File: src/rtl/barker_frame_arbiter.sv
// ============================================================================
// barker_frame_arbiter - frame-atomic round-robin arbiter onto one correlator stream.
// Optional stall timeout with forced release: define BARKER_ARB_TIMEOUT_EN.  Rev 1.0
// ============================================================================
`default_nettype none

module barker_frame_arbiter #(
    parameter int N_SRC       = 4,
    parameter int SRC_W       = $clog2(N_SRC),
    parameter int TIMEOUT_CYC = 64
) (
    input  logic             i_clk,
    input  logic             i_rst_n,
    input  logic [N_SRC-1:0] s_axis_tdata,
    input  logic [N_SRC-1:0] s_axis_tvalid,
    input  logic [N_SRC-1:0] s_axis_tlast,
    output logic [N_SRC-1:0] s_axis_tready,
    output logic             m_axis_tdata,
    output logic             m_axis_tvalid,
    output logic             m_axis_tlast,
    output logic [SRC_W-1:0] m_axis_tid,
    input  logic             m_axis_tready,
    output logic             o_busy,
    output logic [15:0]      o_frame_cnt,
    output logic             o_timeout
);

    typedef enum logic [0:0] {
        S_IDLE = 1'b0,
        S_XFER = 1'b1
    } state_t;

    state_t           state;
    state_t           state_next;
    logic [SRC_W-1:0] grant;
    logic [SRC_W-1:0] grant_next;
    logic [SRC_W-1:0] rr_ptr;
    logic [SRC_W-1:0] rr_next;
    logic [SRC_W-1:0] pick;
    logic [SRC_W-1:0] grant_inc;
    logic             pick_found;
    logic             handshake;
    logic             force_release;
    logic             busy_next;
    logic [15:0]      frame_cnt_next;

    // Modulo-N_SRC add; operands are always below N_SRC so one subtraction suffices.
    function automatic logic [SRC_W-1:0] wrap_add(input logic [SRC_W-1:0] base, input int off);
        int sum;
        sum = int'(base) + off;
        if (sum >= N_SRC) begin
            sum = sum - N_SRC;
        end
        return SRC_W'(sum);
    endfunction

    always_comb begin
        pick       = rr_ptr;
        pick_found = 1'b0;
        for (int k = 0; k < N_SRC; k++) begin
            if (!pick_found && s_axis_tvalid[wrap_add(rr_ptr, k)]) begin
                pick       = wrap_add(rr_ptr, k);
                pick_found = 1'b1;
            end
        end
    end

    assign grant_inc  = wrap_add(grant, 1);
    assign handshake  = (state == S_XFER) & s_axis_tvalid[grant] & m_axis_tready;
    assign m_axis_tid = grant;

    always_comb begin
        state_next     = state;
        grant_next     = grant;
        rr_next        = rr_ptr;
        busy_next      = o_busy;
        frame_cnt_next = o_frame_cnt;
        s_axis_tready  = '0;
        m_axis_tdata   = 1'b0;
        m_axis_tvalid  = 1'b0;
        m_axis_tlast   = 1'b0;
        case (state)
            S_IDLE: begin
                if (pick_found) begin
                    grant_next = pick;
                    state_next = S_XFER;
                    busy_next  = 1'b1;
                end
            end
            S_XFER: begin
                m_axis_tdata         = s_axis_tdata[grant];
                m_axis_tvalid        = s_axis_tvalid[grant];
                m_axis_tlast         = s_axis_tlast[grant];
                s_axis_tready[grant] = m_axis_tready;
                if (handshake && s_axis_tlast[grant]) begin
                    state_next     = S_IDLE;
                    busy_next      = 1'b0;
                    rr_next        = grant_inc;
                    frame_cnt_next = o_frame_cnt + 16'd1;
                end else if (force_release) begin
                    // Truncated frame: released without counting it.
                    state_next = S_IDLE;
                    busy_next  = 1'b0;
                    rr_next    = grant_inc;
                end
            end
            default: begin
                state_next = S_IDLE;
                busy_next  = 1'b0;
            end
        endcase
    end

    always_ff @(posedge i_clk) begin
        if (!i_rst_n) begin
            state       <= S_IDLE;
            grant       <= '0;
            rr_ptr      <= '0;
            o_busy      <= 1'b0;
            o_frame_cnt <= '0;
        end else begin
            state       <= state_next;
            grant       <= grant_next;
            rr_ptr      <= rr_next;
            o_busy      <= busy_next;
            o_frame_cnt <= frame_cnt_next;
        end
    end

`ifdef BARKER_ARB_TIMEOUT_EN
    localparam int TMO_W = $clog2(TIMEOUT_CYC + 1);

    logic [TMO_W-1:0] stall_cnt;
    logic             timeout_q;

    assign force_release = (state == S_XFER) && !handshake &&
                           (stall_cnt == TMO_W'(TIMEOUT_CYC - 1));

    // Idle keeps the counter at zero, which covers the clear on entry to S_XFER.
    always_ff @(posedge i_clk) begin
        if (!i_rst_n) begin
            stall_cnt <= '0;
            timeout_q <= 1'b0;
        end else begin
            timeout_q <= force_release;
            if ((state != S_XFER) || handshake) begin
                stall_cnt <= '0;
            end else begin
                stall_cnt <= stall_cnt + 1'b1;
            end
        end
    end

    assign o_timeout = timeout_q;
`else
    logic unused_timeout_cfg;
    assign unused_timeout_cfg = (TIMEOUT_CYC != 0);
    assign force_release      = 1'b0;
    assign o_timeout          = 1'b0;
`endif

endmodule

`default_nettype wire

File: config.mk
export PLATFORM = asap7
export DESIGN_NAME = barker_frame_arbiter
export DESIGN_NICKNAME = d
export VERILOG_FILES = /design/src/rtl/barker_frame_arbiter.sv
export SDC_FILE = /design/constraint.sdc
export NUM_CORES = 1
export LEC_CHECK = 0
export BUFFER_PORTS_ARGS = -buffer_cell BUFx4_ASAP7_75t_R
export CORE_MARGIN = 1.2
export CORE_UTILIZATION = 50
export CORNER = WC
export DETAILED_ROUTE_END_ITERATION = 12
export PLACE_DENSITY = 0.77
export SYNTH_ARGS = -nofsm -noshare
export SYNTH_HDL_FRONTEND = slang
export SYNTH_SLANG_ARGS = --single-unit
File: constraint.sdc
# times in ps, capacitances in fF
create_clock -name i_clk -period 1065 [get_ports i_clk]
set_clock_uncertainty 20 [all_clocks]
set_input_delay 266.25 -clock i_clk [delete_from_list [all_inputs] [get_ports i_clk]]
set_output_delay 266.25 -clock i_clk [all_outputs]
set_load 2 [all_outputs]
==> results by group, run 1 <==
Routing
  • Final WL: between 400 and 500 µm
  • Vias per inst: slightly below 7
  • DR pass1 iterations: 4
  • DRT iter0 DRCs: 43
  • Post-DRT Antenna Nets: 0
  • Drt drc: 0
  • WL/cell: roughly 1.7 µm
  • Vias: roughly 1700

CTS
  • Setup bufs post-CTS: 0
  • Cts bufs inserted: 3
  • Cts repair resizes: 0
  • Clock latency at the later pin of the worst-skew pair: 73 ps
  • Clock-pin slew of the registers on the worst-case setup and hold paths: roughly 56 ps
  • Post-CTS Hold Buffers: 0
  • Clock sinks: 22
  • TritonCTS clock tree: built
  • Worst-case clock buffer depth: 2
  • H-tree depth: 1
  • Root Driver: BUFx2

Power
  • Sequential share of power: 0.513
  • Peak supply drop: just under 0.6 mV
  • P per Cell Area: 1600 nW/µm²
  • Comb power frac: 0.275
  • LEAKAGE: around 360 nW
  • Design Power: 0.0405 mW
  • Internal power: 0.0285 mW
  • Sw Pwr: 0.0116 mW
  • Switching share of total power: 0.288
  • Clock power share: 0.213

Placement
  • Dpl cell area: 25.0 µm²
  • Placed insts: 255
  • Hpwl dp: between 300 and 400 µm
  • Gpl congestion: 0.511
  • Port bufs: 40
  • Post-Place Worst Slack: 274 ps

Floorplanning
  • Initial Util: 0.520
  • I/O pin total: 42
  • DIE HEIGHT: between 8 and 9 µm
  • Core Area: around 40 µm²
  • Cell Rows: 23
  • DIE AREA: 77.7 µm²
  • Die Wd: 8.81 µm

Min path
  • Class of the worst hold path: flop to flop
  • Hold-critical path depth: 1
  • Hold Path End: o_frame_cnt[14]
  • Min-delay src: o_frame_cnt[14]

Logic synthesis
  • Netlist Area Pre-Place: 20.6 µm²
  • FFs w/ async S/R, synth: 0
  • XOR/XNOR Fraction of Synth Area: 0.0234
  • Syn Nets: 197
  • Largest family of logic cells by synthesized area: simple AND/OR/NAND/NOR gates
  • Dominant synthesized flop cell: DFFHQNx1
  • Synth Instances: 182
  • Post-synth cell types: 24
  • Warnings, synthesis: 1
  • Simple-gate area share of the yosys netlist: 0.298
  • Flops & latches, synth: 22
  • Syn Area/Cell: ~0.11 µm²
  • Sequential share of the synthesized area: 0.312
  • Fraction of the mapped netlist area in adder cells: 0
  • Compound-Gate Fraction of Synth Area: 0.250

Worst setup path
  • Worst setup path class: input pin to output pin
  • Crit. End Element: output pin
  • Worst EP required: 779 ps
  • Peak per-stage delay on the critical path: 53 ps
  • Worst R2R End: o_frame_cnt[13]
  • RR Startpoint: m_axis_tid[0]
  • CP max-delay cell: OA211x2
  • Crit path cell chain: BUFx4 > AND2x2 > AO21x1 > OR2x2 > OA211x2 > BUFx4
  • R2r worst-path depth: 6
  • Arr. time, crit path: between 500 and 600 ps
  • CP Max Fanout: 4
  • Most frequent CP cell: BUFx4
  • CP Launch Type: input pin
  • Setup slack, reg-to-reg: 430 ps

STA
  • Min Tclk post-route: roughly 790 ps
  • Relative slew slack: 0.290
  • RSZ-0062 raised after global routing: no
  • Worst Max-Slew Pin Slew: 227 ps
  • Fmax achieved: 1260 MHz
  • Final worst slack: ~270 ps
  • Worst hold margin: 63.9 ps
  • Slew Limit Fails: 0
  • Fin. Hold Viols: 0
  • Tcrit/Tclk final: 0.746
  • Setup_tns: 0 ps
  • Final setup violation count: 0

Global routing
  • Gr ovfl total: 0
  • Vias in the first global route: 1669
  • Largest net degree at the start of global routing: 26
  • Global-route wire length before repair: 716 µm
  • GRT Total Usage: 0.0696

Layout
  • Layout cell share with drive strength beyond 1: 0.408
  • ANT cells: 0
  • Fin area: 25.3 µm²
  • Area growth, synth to finish: 23.2%
  • Final nets: 229
  • Layout Cells excl Fill: 259
  • Post-Route Utilization: 0.640

Status
  • Status: finished, final reports clean

Run
  • MaxCap Viol Count: 0
final cells by class:
cell class	instances	area, µm²
well taps	46	1.34
tie cells	1	0.0437
fillers	245	14.2
clock inverters	1	0.0729
flip-flops and latches	22	6.42
repair buffers	40	4.08
clock buffers	3	0.219
inverters	32	1.40
multi-input cells	114	11.8
worst max path at each step:
stage | cells after the start | end | startpoint
3_5_place_dp | 6 | m_axis_tvalid | s_axis_tvalid[0]
6_report | 6 | m_axis_tvalid | s_axis_tvalid[0]
4_1_cts | 6 | m_axis_tvalid | s_axis_tvalid[0]
5_1_grt | 6 | m_axis_tvalid | s_axis_tvalid[0]
3_3_place_gp | 6 | m_axis_tvalid | s_axis_tvalid[0]
2_1_floorplan | 5 | m_axis_tvalid | s_axis_tvalid[0]
state kept, by name (all words and copies together) (netlist names):
register and count:
m_axis_tid 2, o_busy 1, o_frame_cnt 16, rr_ptr 2, state 1
routing by layer:
layer  routed length [µm]  global-route usage
M2                    152               0.141
M3                    230               0.149
M4                     36              0.0217
M5                     20              0.0248
M6                      0                   0
M7                      0                   0
kinds of logic (layout without fill, tap and decap cells):
group                  count (synthesis)  in the layout
XOR/XNOR                               3              3
AO/OA/AOI/OAI                         44             44
AND/OR/NAND/NOR                       67             67
other                                  1              1
flip-flops                            22             22
buffers and inverters                 45             76
synth_stat cells (3+ instances only):
cell,count,share of area
AND4x1,3,0.015
OA21x2,5,0.025
AND3x1,13,0.055
OR2x2,5,0.021
AO21x1,15,0.064
AO31x2,4,0.045
AND5x1,3,0.017
NAND2x1,5,0.021
BUFx2,13,0.046
AND2x2,14,0.060
DFFHQNx1,22,0.31
NOR2x1,5,0.021
OR3x1,11,0.047
OR4x1,6,0.030
OAI21x1,3,0.017
OA211x2,12,0.068
INVx1,32,0.068
worst max-delay path: cells and delay by family:
family,cells,cell delay (ps)
compound gates,2,90
buf+inv,2,83
simple gates,2,68
power by group through the flow:
| stage | Combinational [mW] | Sequential [mW] | Clock, mW |
|---|---|---|---|
| floorplan | 0.00836 | 0.0212 | 0 |
| global placement | 0.0109 | 0.0215 | 0 |
| detailed placement | 0.0111 | 0.0216 | 0 |
| CTS | 0.0111 | 0.0208 | 0.00875 |
| global route | 0.0117 | 0.0208 | 0.00921 |
| finish | 0.0111 | 0.0208 | 0.00861 |
cells in the final DEF, fill, tap and decap left out, drive strengths merged:
| cell type | instances |
|---|---|
| AND2 | 14 |
| AND3 | 13 |
| AND4 | 3 |
| AND5 | 3 |
| AO21 | 15 |
| AO221 | 2 |
| AO31 | 4 |
| AO32 | 2 |
| AOI21 | 1 |
| BUF | 43 |
| DFFHQN | 22 |
| INV | 33 |
| NAND2 | 5 |
| NOR2 | 5 |
| OA21 | 5 |
| OA211 | 12 |
| OAI21 | 3 |
| OR2 | 5 |
| OR3 | 11 |
| OR4 | 6 |
| OR5 | 2 |
| TIELO | 1 |
| XNOR2 | 2 |
| XOR2 | 1 |
Note: power is estimated with default switching activity, not from simulation.
==> run 2, diff against run 1 <==
Clock period 1065 ps to 755 ps, I/O delays scaled along.
==> run 2 against run 1 <==
  * Hold slack improved by 2.3 ps
  * Core utilization is 0.29 points higher
  * Sequential power up 40%
  * Combinational power is 41% higher
  * Die area did not move
  * Via count decreased by 3.4%
  * Sequential share of layout area shrank 0.12 points
  * Clock power rose by 56%
  * Flip-flop and latch count unchanged
  * Largest cell class unchanged
  * Critical path type is now flop to output pin
  * Critical path depth down 1
  * Count of clock-buffer cells in the layout is 1 higher
==> results by group, run 2 (synthesized netlist as in run 1, its figures left out) <==
Power
  • Sequential share of power: 0.501 (-0.012)
  • P per Cell Area: 2290 nW/µm² (+43%)
  • LEAKAGE: 359 nW (+0.62%)
  • Switching share of total power: 0.279 (-0.00849)
  • Peak supply drop: 0.806 mV (+38%)
  • Clock power share: 0.230 (+0.017)
  • Internal power: 0.0417 mW (+46%)
  • Sw Pwr: 0.0163 mW (+40%)
  • Comb power frac: 0.269 (-0.006)

STA
  • Min Tclk post-route: just under 700 ps
  • Worst Max-Slew Pin Slew: 148 ps (-79.2 ps)
  • Fmax achieved: 1440 MHz
  • Setup_tns: 0 ps (unchanged)
  • RSZ-0062 raised after global routing: no
  • Fin. Hold Viols: 0 (unchanged)
  • Slew Limit Fails: 0 (unchanged)
  • Final setup violation count: 0 (unchanged)
  • Relative slew slack: 0.538 (+0.247)
  • Tcrit/Tclk final: 0.917

Layout
  • Commonest non-fill, non-tap cell in the layout: BUFx4
  • Biggest register: o_frame_cnt
  • Fillers: 214 (-13%)
  • Register area: 6.42 µm² (unchanged)
  • Final nets: 230 (+0.44%)
  • Fin area: 25.5 µm² (+0.46%)
  • Area growth, synth to finish: 23.7%
  • Commonest non-fill, non-tap cells in the layout: BUFx4 (40), INVx1 (32), DFFHQNx1 (22)
  • Multi-input gate area: 11.8 µm² (unchanged)
  • Max FFs per register: 16 (unchanged)
  • ANT cells: 0 (unchanged)
  • Layout cell share with drive strength beyond 1: 0.411 (+0.00276)

Floorplanning
  • Initial Util: 0.520 (unchanged)
  • DIE HEIGHT: 8.81 µm (unchanged)
  • DIE AREA: 77.7 µm² (unchanged)
  • Cell Rows: 23 (unchanged)
  • I/O pin total: 42 (unchanged)
  • Die Wd: 8.81 µm (unchanged)
  • Core Area: 39.6 µm² (unchanged)

Global routing
  • Vias in the first global route: 1681 (+0.72%)
  • GRT Total Usage: 0.0699 (+0.000339)
  • Gr ovfl total: 0 (unchanged)
  • Largest net degree at the start of global routing: 26 (unchanged)
  • Global-route wire length before repair: 714 µm (-0.28%)

Worst setup path
  • Crit. End Element: output pin
  • Arr. time, crit path: 483 ps (-24 ps)
  • CP Max Fanout: 13 (+9)
  • CP Launch Type: flop
  • Worst setup path class: flop to output pin
  • Worst EP required: 546 ps (-233 ps)

CTS
  • Post-CTS Hold Buffers: 0 (unchanged)
  • Root Driver: BUFx2
  • Clock sinks: 22 (unchanged)
  • Worst-case clock buffer depth: 2 (unchanged)
  • TritonCTS clock tree: built
  • Setup bufs post-CTS: 0 (unchanged)
  • Clock-pin slew of the registers on the worst-case setup and hold paths: 56 ps (about the same)
  • Clock latency at the later pin of the worst-skew pair: 73 ps (about the same)
  • Cts bufs inserted: 3 (unchanged)
  • Cts repair resizes: 0 (unchanged)
  • H-tree depth: 1 (unchanged)

Routing
  • DR pass1 iterations: 4 (unchanged)
  • Vias per inst: 6.48 (-3.8%)
  • Vias: 1685 (-3.4%)
  • DRT iter0 DRCs: 46 (+7.0%)
  • Post-DRT Antenna Nets: 0 (unchanged)
  • Drt drc: 0 (unchanged)
  • Final WL: 435 µm (-1.1%)
  • WL/cell: 1.67 µm (-1.5%)

Placement
  • Dpl cell area: 25.1 µm² (+0.29%)
  • Port bufs: 40 (unchanged)
  • Gpl congestion: 0.513 (+0.27%)
  • Hpwl dp: 346 µm (+2.9%)

Run
  • MaxCap Viol Count: 0 (unchanged)

Min path
  • Class of the worst hold path: flop to flop

Status
  • Status: finished, final reports clean
## run 2: cell types whose count changed in the layout (fill, tap and decap cells not counted), sizes merged
cell  change
BUF       +2
INV       -1
## run 2: worst paths after layout
kind	start	end	cells past startpoint	slack [ps]
setup / recovery	m_axis_tid[0]	m_axis_tvalid	5	63
hold / removal	o_frame_cnt[14]	o_frame_cnt[14]	1	66
setup reg to reg	m_axis_tid[0]	o_frame_cnt[8]	7	152
hold reg to reg	o_frame_cnt[14]	o_frame_cnt[14]	1	66
## run 2: per-stage QoR
stage / hold slack [ps] / instances / setup slack (ps) / power [mW] / util
floorplan: 60.1 / 182 / 179 / 0.0416 / -
global placement: 63.7 / 256 / 122 / 0.0457 / 0.635
detailed placement: 66.0 / 256 / 121 / 0.0460 / 0.635
CTS: 66.0 / 260 / 62.9 / 0.0584 / 0.643
global route: 69.2 / 260 / 40.0 / 0.0599 / 0.643
finish: 66.2 / 260 / 62.9 / 0.0583 / 0.643
## run 2: power by group through the flow
| stage | registers (mW) | clock network, mW | logic, mW |
|---|---|---|---|
| detailed placement | 0.0304 | 0 | 0.0156 |
| finish | 0.0292 | 0.0134 | 0.0157 |
| CTS | 0.0292 | 0.0135 | 0.0157 |
| global route | 0.0293 | 0.0142 | 0.0164 |
| floorplan | 0.0299 | 0 | 0.0117 |
| global placement | 0.0303 | 0 | 0.0153 |
## run 2: critical path, stage by stage, from the launching register on
cell      delay (ps)
DFFHQNx1         148
INVx1             79
AO21x1            54
OR2x2             36
OA211x2           52
BUFx4             43
## run 2: final cells by class
type,count,share of cell area
Timing Repair Buffer,41,0.163
Multi-Input combinational cell,114,0.462
Inverter,32,0.0550
Sequential cell,22,0.252
Tap cell,46,0.0527
Clock buffer,4,0.0132
Tie cell,1,0.00172
## run 2: metal layers
layer	track usage	share of wire	wire length, µm
M2	0.138	0.34	150
M3	0.149	0.51	224
M4	0.0228	0.083	36
M5	0.0292	0.053	23
M6	0	0	0
M7	0	0	0
==> run 3, diff against run 2 <==
Settings changed: CORE_UTILIZATION 50 to 40, PLACE_DENSITY 0.77 to unset.
==> run 3 against run 2 <==
  * Wire length shrank 3.0%
  * Sequential share of layout area down 0.27 points
  * Largest cell class unchanged
  * Flip-flop and latch count did not move
  * Combinational power about the same
  * Die area grew 18%
  * Worst setup slack improved by 38 ps
==> results by group, run 3 (synthesized netlist as in run 1, its figures left out) <==
Layout
  • Layout cell share with drive strength beyond 1: 0.417 (+0.00545)
  • Commonest non-fill, non-tap cells in the layout: BUFx4 (40), INVx1 (32), DFFHQNx1 (22)
  • Final nets: 232 (+0.87%)
  • Commonest non-fill, non-tap cell in the layout: BUFx4
  • Area growth, synth to finish: 25.1%
  • Fin area: 25.7 µm² (+1.1%)
  • Max FFs per register: 16 (unchanged)
  • ANT cells: 0 (unchanged)
  • Biggest register: o_frame_cnt
  • Layout Cells excl Fill: 268 (+3.1%)
  • Fillers: 295 (+38%)

Routing
  • Post-DRT Antenna Nets: 0 (unchanged)
  • Vias: 1716 (+1.8%)
  • Vias per inst: 6.40 (-1.2%)
  • DR pass1 iterations: 3 (-1)
  • DRT iter0 DRCs: 30 (-35%)
  • Drt drc: 0 (unchanged)
  • WL/cell: 1.57 µm (-5.9%)
  • Final WL: 422 µm (-3.0%)

Worst setup path
  • Setup slack, reg-to-reg: 211 ps (+59 ps)
  • RR Startpoint: m_axis_tid[1]
  • Worst setup path class: flop to output pin
  • Worst Setup SP: m_axis_tid[0]
  • Arr. time, crit path: 446 ps (-38 ps)
  • Crit. End Element: output pin
  • CP Launch Type: flop
  • Worst EP required: 546 ps (about the same)
  • CP Max Fanout: 8 (-5)

Global routing
  • Global-route wire length before repair: 691 µm (-3.2%)
  • Gr ovfl total: 0 (unchanged)
  • Vias in the first global route: 1689 (+0.48%)
  • GRT Total Usage: 0.0575 (-0.0124)
  • Largest net degree at the start of global routing: 26 (unchanged)

Floorplanning
  • Core Area: 50.0 µm² (+26%)
  • Initial Util: 0.411 (-0.109)
  • DIE HEIGHT: 9.57 µm (+8.6%)
  • Cell Rows: 26 (+13%)
  • Die Wd: 9.57 µm (+8.6%)
  • I/O pin total: 42 (unchanged)
  • DIE AREA: 91.6 µm² (+18%)

Power
  • Design Power: 0.0572 mW (-1.9%)
  • Sw Pwr: 0.0164 mW (+0.82%)
  • Peak supply drop: 0.532 mV (-34%)
  • Clock power share: 0.214 (-0.016)
  • P per Cell Area: 2220 nW/µm² (-3.0%)
  • Comb power frac: 0.280 (+0.011)
  • Switching share of total power: 0.287 (+0.00773)
  • LEAKAGE: 360 nW (+0.46%)
  • Sequential share of power: 0.506 (+0.005)
  • Internal power: 0.0404 mW (-3.0%)

Placement
  • Placed insts: 264 (+3.1%)
  • Hpwl dp: 336 µm (-2.9%)
  • Port bufs: 40 (unchanged)
  • Dpl cell area: 25.4 µm² (+1.3%)
  • Gpl congestion: 0.552 (+7.7%)

CTS
  • Clock sinks: 22 (unchanged)
  • Cts bufs inserted: 3 (unchanged)
  • Post-CTS Hold Buffers: 0 (unchanged)
  • Root Driver: BUFx2
  • Clock-pin slew of the registers on the worst-case setup and hold paths: 64 ps (+8 ps)
  • TritonCTS clock tree: built
  • H-tree depth: 1 (unchanged)
  • Cts repair resizes: 0 (unchanged)
  • Setup bufs post-CTS: 0 (unchanged)
  • Worst-case clock buffer depth: 2 (unchanged)
  • Clock latency at the later pin of the worst-skew pair: 73 ps (about the same)

STA
  • RSZ-0062 raised after global routing: no
  • Min Tclk post-route: 655 ps (-37.5 ps)
  • Relative slew slack: 0.704 (+0.166)
  • Final setup violation count: 0 (unchanged)
  • Fmax achieved: 1530 MHz (+5.7%)
  • Worst hold margin: 64.9 ps (-1.29 ps)
  • Worst Max-Slew Pin Slew: 94.7 ps (-53.3 ps)
  • Tcrit/Tclk final: 0.867 (-0.0497)
  • Fin. Hold Viols: 0 (unchanged)
  • Slew Limit Fails: 0 (unchanged)
  • Setup_tns: 0 ps (unchanged)

Status
  • Status: finished, final reports clean

Min path
  • Class of the worst hold path: flop to flop
  • Min-delay src: o_frame_cnt[14]

Run
  • MaxCap Viol Count: 0 (unchanged)
==> run 3: cell types whose count changed in the layout (fill, tap and decap cells not counted) <==
cell,previous run,this run
BUFx4f,1,0
INVx3,0,1
BUFx2,4,6
==> run 3: path summary, 6_finish.rpt <==
path	endpoint	depth (start not counted)
max	m_axis_tdata	6
min reg2reg	o_frame_cnt[14]	1
max reg2reg	o_frame_cnt[14]	7
min	o_frame_cnt[14]	1
==> run 3: power by group through the flow <==
stage	combinational (mW)	sequential, mW	clock (mW)
detailed placement	0.0161	0.0301	0
CTS	0.0161	0.0289	0.0127
floorplan	0.0117	0.0299	0
global route	0.0168	0.0290	0.0135
finish	0.0160	0.0289	0.0122
global placement	0.0159	0.0301	0
==> run 3: through the flow <==
step,utilization,setup WS [ps]
after floorplan,-,179
after global placement,0.508,122
after detailed placement,0.508,120
after CTS,0.514,98.7
after global routing,0.514,88.5
final,0.514,100
==> run 3: cell type report <==
class,count,area (µm²),area share
Clock buffer,3,0.219,0.00850
Clock inverter,1,0.0729,0.00283
Inverter,32,1.40,0.0544
Multi-Input combinational cell,114,11.8,0.457
Sequential cell,22,6.42,0.249
Tap cell,52,1.52,0.0589
Tie cell,1,0.0437,0.00170
Timing Repair Buffer,43,4.30,0.167
==> run 3: worst max-delay path, cell delays in order, from the launching register on <==
cell and delay [ps]:
DFFHQNx1 113, BUFx2 60, AND2x2 40, AO21x1 32, OR2x2 34, OA211x2 52, BUFx4 43
==> run 3: routing by layer <==
layer,part of all wire,global-route usage,wire [µm]
M3,0.47,0.117,199
M7,0,0,0
M6,0,0,0
M5,0.059,0.0223,25
M4,0.071,0.0219,30
M2,0.40,0.117,167
